--- config.mk ---
export PLATFORM = asap7
export DESIGN_NAME = writeback_unit_flat
export DESIGN_NICKNAME = d
export VERILOG_FILES = /design/src/rtl/writeback_unit_if.sv /design/src/rtl/writeback_unit.sv /design/src/flat_wrapper.sv
export SDC_FILE = /design/constraint.sdc
export NUM_CORES = 1
export LEC_CHECK = 0
export BUFFER_PORTS_ARGS = -buffer_cell BUFx2_ASAP7_75t_R
export CORE_UTILIZATION = 35
export CORNER = TC
export CTS_CLUSTER_DIAMETER = 20
export DETAILED_ROUTE_END_ITERATION = 12
export HOLD_SLACK_MARGIN = 8.0
export PLACE_DENSITY = 0.71
export SETUP_SLACK_MARGIN = 40.0
export SYNTH_ARGS = -nofsm -noshare
export SYNTH_HDL_FRONTEND = slang
export SYNTH_SLANG_ARGS = --single-unit
--- constraint.sdc ---
# times in ps, capacitances in fF
create_clock -name clk -period 585 [get_ports clk]
set_input_delay 29.25 -clock clk [delete_from_list [all_inputs] [get_ports clk]]
set_output_delay 29.25 -clock clk [all_outputs]
set_load 5 [all_outputs]
--- src/rtl/writeback_unit_if.sv ---
// rtl/writeback_unit_if.sv - Execute-to-writeback bundle and commit ports
// The writeback unit takes the slave modport; the Execute/memory/regfile side takes master.
interface writeback_unit_if #(
  parameter int ADDR_W = 64,
  parameter int DATA_W = 64
);
  logic              isExecuteSuccessfulIn;
  logic              killIn;
  logic [DATA_W-1:0] aluResultIn;
  logic [DATA_W-1:0] aluResultSpecialIn;
  logic [3:0]        destRegIn;
  logic              destRegValidIn;
  logic [3:0]        destRegSpecialIn;
  logic              destRegSpecialValidIn;
  logic              isMemoryAccessDestIn;
  logic [ADDR_W-1:0] memoryAddressDestIn;
  logic              memWriteAckIn;

  logic              wbStallOut;
  logic              regWriteEnOut;
  logic [3:0]        regWriteAddrOut;
  logic [DATA_W-1:0] regWriteDataOut;
  logic              regWriteSpecialEnOut;
  logic [3:0]        regWriteSpecialAddrOut;
  logic [DATA_W-1:0] regWriteSpecialDataOut;
  logic              memWriteReqOut;
  logic [ADDR_W-1:0] memWriteAddrOut;
  logic [DATA_W-1:0] memWriteDataOut;
  logic              haltOut;
  logic [63:0]       retiredCountOut;

  modport slave (
    input  isExecuteSuccessfulIn, killIn, aluResultIn, aluResultSpecialIn,
           destRegIn, destRegValidIn, destRegSpecialIn, destRegSpecialValidIn,
           isMemoryAccessDestIn, memoryAddressDestIn, memWriteAckIn,
    output wbStallOut, regWriteEnOut, regWriteAddrOut, regWriteDataOut,
           regWriteSpecialEnOut, regWriteSpecialAddrOut, regWriteSpecialDataOut,
           memWriteReqOut, memWriteAddrOut, memWriteDataOut, haltOut, retiredCountOut
  );

  modport master (
    output isExecuteSuccessfulIn, killIn, aluResultIn, aluResultSpecialIn,
           destRegIn, destRegValidIn, destRegSpecialIn, destRegSpecialValidIn,
           isMemoryAccessDestIn, memoryAddressDestIn, memWriteAckIn,
    input  wbStallOut, regWriteEnOut, regWriteAddrOut, regWriteDataOut,
           regWriteSpecialEnOut, regWriteSpecialAddrOut, regWriteSpecialDataOut,
           memWriteReqOut, memWriteAddrOut, memWriteDataOut, haltOut, retiredCountOut
  );
endinterface

--- src/rtl/writeback_unit.sv ---
// rtl/writeback_unit.sv - commits Execute results to the register file and data memory
// Optional retired-instruction counter enabled by defining WB_RETIRE_COUNTER_EN.
module writeback_unit #(
  parameter int ADDR_W = 64,
  parameter int DATA_W = 64
) (
  input  logic            clk,
  input  logic            reset_n,
  writeback_unit_if.slave wb
);
  typedef enum logic [1:0] {
    ST_IDLE    = 2'd0,
    ST_MEM_REQ = 2'd1,
    ST_HALTED  = 2'd2
  } state_t;

  state_t            r_state;
  state_t            w_state_next;

  logic              w_capture;
  logic              w_kill_cap;
  logic              w_store_cap;
  logic              w_reg_cap;
  logic              w_ack;

  logic              w_a_en;
  logic              w_b_en;
  logic              w_req;
  logic              w_halt;

  logic              r_a_en;
  logic [3:0]        r_a_addr;
  logic [DATA_W-1:0] r_a_data;
  logic              r_b_en;
  logic [3:0]        r_b_addr;
  logic [DATA_W-1:0] r_b_data;
  logic              r_req;
  logic [ADDR_W-1:0] r_mem_addr;
  logic [DATA_W-1:0] r_mem_data;
  logic              r_halt;

  // Bundles are consumed only in IDLE; kill takes priority over any destination.
  assign w_capture   = (r_state == ST_IDLE) && wb.isExecuteSuccessfulIn;
  assign w_kill_cap  = w_capture && wb.killIn;
  assign w_store_cap = w_capture && !wb.killIn && wb.isMemoryAccessDestIn;
  assign w_reg_cap   = w_capture && !wb.killIn && !wb.isMemoryAccessDestIn;
  assign w_ack       = (r_state == ST_MEM_REQ) && wb.memWriteAckIn;

  always_ff @(posedge clk or negedge reset_n) begin
    if (!reset_n) begin
      r_state <= ST_IDLE;
    end else begin
      r_state <= w_state_next;
    end
  end

  always_comb begin
    w_state_next = r_state;
    case (r_state)
      ST_IDLE: begin
        if (w_kill_cap) begin
          w_state_next = ST_HALTED;
        end else if (w_store_cap) begin
          w_state_next = ST_MEM_REQ;
        end
      end
      ST_MEM_REQ: begin
        if (w_ack) begin
          w_state_next = ST_IDLE;
        end
      end
      ST_HALTED: w_state_next = ST_HALTED;
      default:   w_state_next = ST_IDLE;
    endcase
  end

  always_comb begin
    w_a_en = 1'b0;
    w_b_en = 1'b0;
    w_req  = 1'b0;
    w_halt = r_halt;
    // Port B wins a same-register collision, so port A is dropped.
    w_a_en = w_reg_cap && wb.destRegValidIn &&
             !(wb.destRegSpecialValidIn && (wb.destRegIn == wb.destRegSpecialIn));
    w_b_en = w_capture && !wb.killIn && wb.destRegSpecialValidIn;
    w_req  = w_store_cap || ((r_state == ST_MEM_REQ) && !wb.memWriteAckIn);
    w_halt = r_halt || w_kill_cap;
  end

  always_ff @(posedge clk or negedge reset_n) begin
    if (!reset_n) begin
      r_a_en     <= 1'b0;
      r_a_addr   <= '0;
      r_a_data   <= '0;
      r_b_en     <= 1'b0;
      r_b_addr   <= '0;
      r_b_data   <= '0;
      r_req      <= 1'b0;
      r_mem_addr <= '0;
      r_mem_data <= '0;
      r_halt     <= 1'b0;
    end else begin
      r_a_en <= w_a_en;
      r_b_en <= w_b_en;
      r_req  <= w_req;
      r_halt <= w_halt;
      if (w_a_en) begin
        r_a_addr <= wb.destRegIn;
        r_a_data <= wb.aluResultIn;
      end
      if (w_b_en) begin
        r_b_addr <= wb.destRegSpecialIn;
        r_b_data <= wb.aluResultSpecialIn;
      end
      if (w_store_cap) begin
        r_mem_addr <= wb.memoryAddressDestIn;
        r_mem_data <= wb.aluResultIn;
      end
    end
  end

`ifdef WB_RETIRE_COUNTER_EN
  logic        w_retire;
  logic [63:0] r_retired_count;

  // Stores retire when memory acknowledges, everything else at capture.
  assign w_retire = w_kill_cap || w_reg_cap || w_ack;

  always_ff @(posedge clk or negedge reset_n) begin
    if (!reset_n) begin
      r_retired_count <= 64'd0;
    end else if (w_retire) begin
      r_retired_count <= r_retired_count + 64'd1;
    end
  end

  assign wb.retiredCountOut = r_retired_count;
`else
  assign wb.retiredCountOut = 64'd0;
`endif

  assign wb.wbStallOut             = (r_state == ST_MEM_REQ) || (r_state == ST_HALTED);
  assign wb.regWriteEnOut          = r_a_en;
  assign wb.regWriteAddrOut        = r_a_addr;
  assign wb.regWriteDataOut        = r_a_data;
  assign wb.regWriteSpecialEnOut   = r_b_en;
  assign wb.regWriteSpecialAddrOut = r_b_addr;
  assign wb.regWriteSpecialDataOut = r_b_data;
  assign wb.memWriteReqOut         = r_req;
  assign wb.memWriteAddrOut        = r_mem_addr;
  assign wb.memWriteDataOut        = r_mem_data;
  assign wb.haltOut                = r_halt;
endmodule
--- src/flat_wrapper.sv ---
// flat-port wrapper written by rule: the top's interface ports become plain ports
module writeback_unit_flat 
#(
  parameter int ADDR_W = 64,
  parameter int DATA_W = 64
)
  (clk, reset_n, wb_isExecuteSuccessfulIn, wb_killIn, wb_aluResultIn, wb_aluResultSpecialIn, wb_destRegIn, wb_destRegValidIn, wb_destRegSpecialIn, wb_destRegSpecialValidIn, wb_isMemoryAccessDestIn, wb_memoryAddressDestIn, wb_memWriteAckIn, wb_wbStallOut, wb_regWriteEnOut, wb_regWriteAddrOut, wb_regWriteDataOut, wb_regWriteSpecialEnOut, wb_regWriteSpecialAddrOut, wb_regWriteSpecialDataOut, wb_memWriteReqOut, wb_memWriteAddrOut, wb_memWriteDataOut, wb_haltOut, wb_retiredCountOut);
  writeback_unit_if #(.ADDR_W(ADDR_W), .DATA_W(DATA_W)) wb_i ();
  input  logic clk;
  input  logic reset_n;
  input wire logic [$bits(wb_i.isExecuteSuccessfulIn)-1:0] wb_isExecuteSuccessfulIn;
  input wire logic [$bits(wb_i.killIn)-1:0] wb_killIn;
  input wire logic [$bits(wb_i.aluResultIn)-1:0] wb_aluResultIn;
  input wire logic [$bits(wb_i.aluResultSpecialIn)-1:0] wb_aluResultSpecialIn;
  input wire logic [$bits(wb_i.destRegIn)-1:0] wb_destRegIn;
  input wire logic [$bits(wb_i.destRegValidIn)-1:0] wb_destRegValidIn;
  input wire logic [$bits(wb_i.destRegSpecialIn)-1:0] wb_destRegSpecialIn;
  input wire logic [$bits(wb_i.destRegSpecialValidIn)-1:0] wb_destRegSpecialValidIn;
  input wire logic [$bits(wb_i.isMemoryAccessDestIn)-1:0] wb_isMemoryAccessDestIn;
  input wire logic [$bits(wb_i.memoryAddressDestIn)-1:0] wb_memoryAddressDestIn;
  input wire logic [$bits(wb_i.memWriteAckIn)-1:0] wb_memWriteAckIn;
  output wire logic [$bits(wb_i.wbStallOut)-1:0] wb_wbStallOut;
  output wire logic [$bits(wb_i.regWriteEnOut)-1:0] wb_regWriteEnOut;
  output wire logic [$bits(wb_i.regWriteAddrOut)-1:0] wb_regWriteAddrOut;
  output wire logic [$bits(wb_i.regWriteDataOut)-1:0] wb_regWriteDataOut;
  output wire logic [$bits(wb_i.regWriteSpecialEnOut)-1:0] wb_regWriteSpecialEnOut;
  output wire logic [$bits(wb_i.regWriteSpecialAddrOut)-1:0] wb_regWriteSpecialAddrOut;
  output wire logic [$bits(wb_i.regWriteSpecialDataOut)-1:0] wb_regWriteSpecialDataOut;
  output wire logic [$bits(wb_i.memWriteReqOut)-1:0] wb_memWriteReqOut;
  output wire logic [$bits(wb_i.memWriteAddrOut)-1:0] wb_memWriteAddrOut;
  output wire logic [$bits(wb_i.memWriteDataOut)-1:0] wb_memWriteDataOut;
  output wire logic [$bits(wb_i.haltOut)-1:0] wb_haltOut;
  output wire logic [$bits(wb_i.retiredCountOut)-1:0] wb_retiredCountOut;
  assign wb_i.isExecuteSuccessfulIn = wb_isExecuteSuccessfulIn;
  assign wb_i.killIn = wb_killIn;
  assign wb_i.aluResultIn = wb_aluResultIn;
  assign wb_i.aluResultSpecialIn = wb_aluResultSpecialIn;
  assign wb_i.destRegIn = wb_destRegIn;
  assign wb_i.destRegValidIn = wb_destRegValidIn;
  assign wb_i.destRegSpecialIn = wb_destRegSpecialIn;
  assign wb_i.destRegSpecialValidIn = wb_destRegSpecialValidIn;
  assign wb_i.isMemoryAccessDestIn = wb_isMemoryAccessDestIn;
  assign wb_i.memoryAddressDestIn = wb_memoryAddressDestIn;
  assign wb_i.memWriteAckIn = wb_memWriteAckIn;
  assign wb_wbStallOut = wb_i.wbStallOut;
  assign wb_regWriteEnOut = wb_i.regWriteEnOut;
  assign wb_regWriteAddrOut = wb_i.regWriteAddrOut;
  assign wb_regWriteDataOut = wb_i.regWriteDataOut;
  assign wb_regWriteSpecialEnOut = wb_i.regWriteSpecialEnOut;
  assign wb_regWriteSpecialAddrOut = wb_i.regWriteSpecialAddrOut;
  assign wb_regWriteSpecialDataOut = wb_i.regWriteSpecialDataOut;
  assign wb_memWriteReqOut = wb_i.memWriteReqOut;
  assign wb_memWriteAddrOut = wb_i.memWriteAddrOut;
  assign wb_memWriteDataOut = wb_i.memWriteDataOut;
  assign wb_haltOut = wb_i.haltOut;
  assign wb_retiredCountOut = wb_i.retiredCountOut;
  writeback_unit #(.ADDR_W(ADDR_W), .DATA_W(DATA_W)) u_core (.clk(clk), .reset_n(reset_n), .wb(wb_i));
endmodule
==> impl_metrics.json <==
{
  "grt_first_pass_wirelength_mm": 7.863,
  "p_leak_nw": 191.2,
  "violations": "slew limit",
  "p_per_area_nw_per_um2": 9239,
  "cp.arrival_ps": 435,
  "drtIter0Drc": 373,
  "yosysSeqAreaShare_pct": 58.58,
  "cp_slowest_stage_delay_ps": 76,
  "cts_tree": "done",
  "cts_num_sinks": 270,
  "numCtsBuffers": 17,
  "critPathBufInv": 2,
  "end_kind": "flop",
  "critPathCapture": "u_core.wb.regWriteSpecialDataOut[0]",
  "grt_max_degree": 116,
  "wl_per_cell_um": 2.006,
  "overflow": 0,
  "skew_ps": 7.869,
  "fill_cells": 2183,
  "report.final.slew_viol_count": 47,
  "worst_pin_slew_ps": 364.9,
  "crit_family": "simple AND/OR/NAND/NOR gates",
  "crit_chain": "AND3x1 > AND3x1 > BUFx6f > NOR2x1 > AO21x1 > BUFx2",
  "cts_max_path_buffers": 3,
  "crit_required_ps": 660,
  "cp_common_cell": "AND3x1",
  "antenna_left": 0,
  "h-tree-depth": 1,
  "drive_gt1_share_pct": 49.73,
  "rsz0062_at_grt": "no",
  "timing.final.hold_violations": 0,
  "drv_cap": 0,
  "final_cell_mix": "966 x BUFx2, 274 x INVx1, 270 x DFFASRHQNx1, 270 x TIEHIx1, 196 x AO21x1",
  "grt_pass1_vias": 14920,
  "dr_wl_m4_um": 782,
  "clk_latency_ps": 85,
  "insertedDiodeCount": 0,
  "fin_tns_setup_ps": 0,
  "area_growth_pct": 50.35,
  "grt_use_total_pct": 10.20,
  "start_kind": "flop",
  "dpl.hpwl_mm": 3.381,
  "placementRows": 82,
  "syn_area_per_cell_um2": 0.1425,
  "path_depth": 6,
  "wl_m2_mm": 1.647,
  "finish.cell_count_without_fillers": 2601,
  "finalNetCount": 2635,
  "mostFrequentLayoutCell": "BUFx2",
  "clk_pin_slew_ps": 22,
  "syn-instance-count": 1226,
  "port_buffers": 476,
  "core_area_um2": 493.8,
  "min_period_over_period_pct": 61.58,
  "register_area_um2": 102.4,
  "wl_m3_mm": 2.475,
  "start_util_pct": 35.38,
  "reg2reg_to": "u_core.wb.regWriteSpecialDataOut[0]",
  "yosysWarnings": 1,
  "hold_depth": 5,
  "syn_area_um2": 174.7,
  "r2r_start": "u_core.r_state[0]",
  "cts_setup_buffers": 0,
  "placed_cells": 2084,
  "critPathMaxFanout": 56,
  "holdWs_ps": 12.37,
  "setup_viol": 0,
  "synth-seq-cells": 270,
  "fp.dieH_um": 24.34,
  "ioPinCount": 541,
  "gp_congestion": 0.5760,
  "worstSetupPathType": "flop to flop",
  "cp_slowest_cell": "DFFASRHQNx1",
  "multiInputGateArea_um2": 50.07,
  "viasPerCell": 5.968,
  "startpoint": "u_core.r_state[0]",
  "status": "finished, violations left",
  "max_freq_mhz": 2776,
  "worstRegToRegCells": 6,
  "relSlewSlack_pct": -14.04,
  "drc": 0,
  "dieWidth_um": 24.34,
  "ir_worst_vdd_uv": 3598,
  "min_period_ps": 360.3,
  "ys_types": 26,
  "hp-class": "input port to flop",
  "ctsRootBufferMaster": "BUFx8",
  "routed_wl_mm": 5.218,
  "vias": 15520,
  "timing.reg2reg.setup_slack_ps": 225,
  "dr.pass1.iters": 4,
  "die_area_um2": 592.5
}
worst min-delay path by stage:
stage	from	end	slack, ps
after floorplan	reset_n	u_core.r_state[0]	8
after global placement	reset_n	u_core.wb.regWriteSpecialDataOut[62]	48
after detailed placement	reset_n	u_core.wb.regWriteSpecialDataOut[43]	49
after CTS	wb_aluResultIn[34]	u_core.wb.memWriteDataOut[34]	-21
after global routing	wb_memoryAddressDestIn[21]	u_core.wb.memWriteAddrOut[21]	8
final	wb_aluResultIn[7]	u_core.wb.memWriteDataOut[7]	12
area by class of cell:
type	instances	area share, %
Inverter	274	4.563
Clock buffer	24	2.254
Sequential cell	270	38.97
Tie cell	334	5.562
Clock inverter	5	0.2886
Timing Repair Buffer	979	27.49
Multi-Input combinational cell	551	19.06
Tap cell	164	1.821
layer usage:
metal | GRT usage [%] | up-vias
M1 | - | 5699
M2 | 21.31 | 8062
M3 | 20.77 | 1438
M4 | 4.800 | 319
M5 | 3.338 | 4
M6 | 0 | 0
M7 | 0 | -
power by group:
| part | switching (mW) | leakage, nW | internal (mW) | total (mW) |
|---|---|---|---|---|
| sequential | 0.0905 | 45.3 | 0.770 | 0.861 |
| combinational | 0.687 | 136 | 0.463 | 1.15 |
| clock | 0.200 | 9.85 | 0.216 | 0.416 |
| total | 0.977 | 191 | 1.45 | 2.43 |
cell families after synthesis:
logic type / Yosys count / synth area share (%)
buf+inv: 403 / 12.71
simple gates: 280 / 14.28
flops: 270 / 58.58
compound gates: 266 / 13.91
xor+xnor: 5 / 0.4673
other cells: 2 / 0.05007
flip-flops by register name, summed over array words and instances (netlist names), 2 cells and up:
| register | cells |
|---|---|
| u_core.wb.regWriteSpecialAddrOut | 4 |
| u_core.wb.regWriteDataOut | 64 |
| u_core.wb.regWriteAddrOut | 4 |
| u_core.wb.memWriteAddrOut | 64 |
| u_core.r_state | 2 |
| u_core.wb.regWriteSpecialDataOut | 64 |
| u_core.wb.memWriteDataOut | 64 |
tightest hold or removal path, cell delays in order:
cell    delay [ps]
BUFx2           15
BUFx2           17
BUFx2           18
AND2x2          19
AO21x1          18
per-stage QoR:
step | area (um2) | util, % | total power, mW | setup WS (ps)
floorplan | 189.2 | - | 1.571 | 335.0
CTS | 258.0 | 52.25 | 2.412 | 233.0
detailed placement | 220.3 | 44.62 | 1.894 | 236.3
global route | 262.7 | 53.20 | 2.498 | 214.3
finish | 262.7 | 53.20 | 2.427 | 224.7
global placement | 220.3 | 44.62 | 1.886 | 236.9
cells in the mapped netlist (all sizes together):
library cell | instances | area, um2
INV | 274 | 11.98
DFFASRHQN | 270 | 102.4
AO21 | 196 | 17.15
BUF | 129 | 10.22
AND2 | 127 | 11.11
OR3 | 71 | 6.211
NOR2 | 69 | 6.094
OA21 | 69 | 7.042
XNOR2 | 4 | 0.6561
AND3 | 3 | 0.2624
AND4 | 2 | 0.2041
NAND2 | 2 | 0.1750
NAND3 | 2 | 0.3208
OR2 | 2 | 0.1750
AND5 | 1 | 0.2916
OAI21 | 1 | 0.1166
OR4 | 1 | 0.1021
TIEHI | 1 | 0.04374
TIELO | 1 | 0.04374
XOR2 | 1 | 0.1604
timing repair:
action / CTS / global route
hold buffers: 424 / 64
endpoints found under the hold margin: 383 / 72
endpoints found under the setup margin: 0 / 0
No activity file was read; power rests on OpenSTA's default activity.
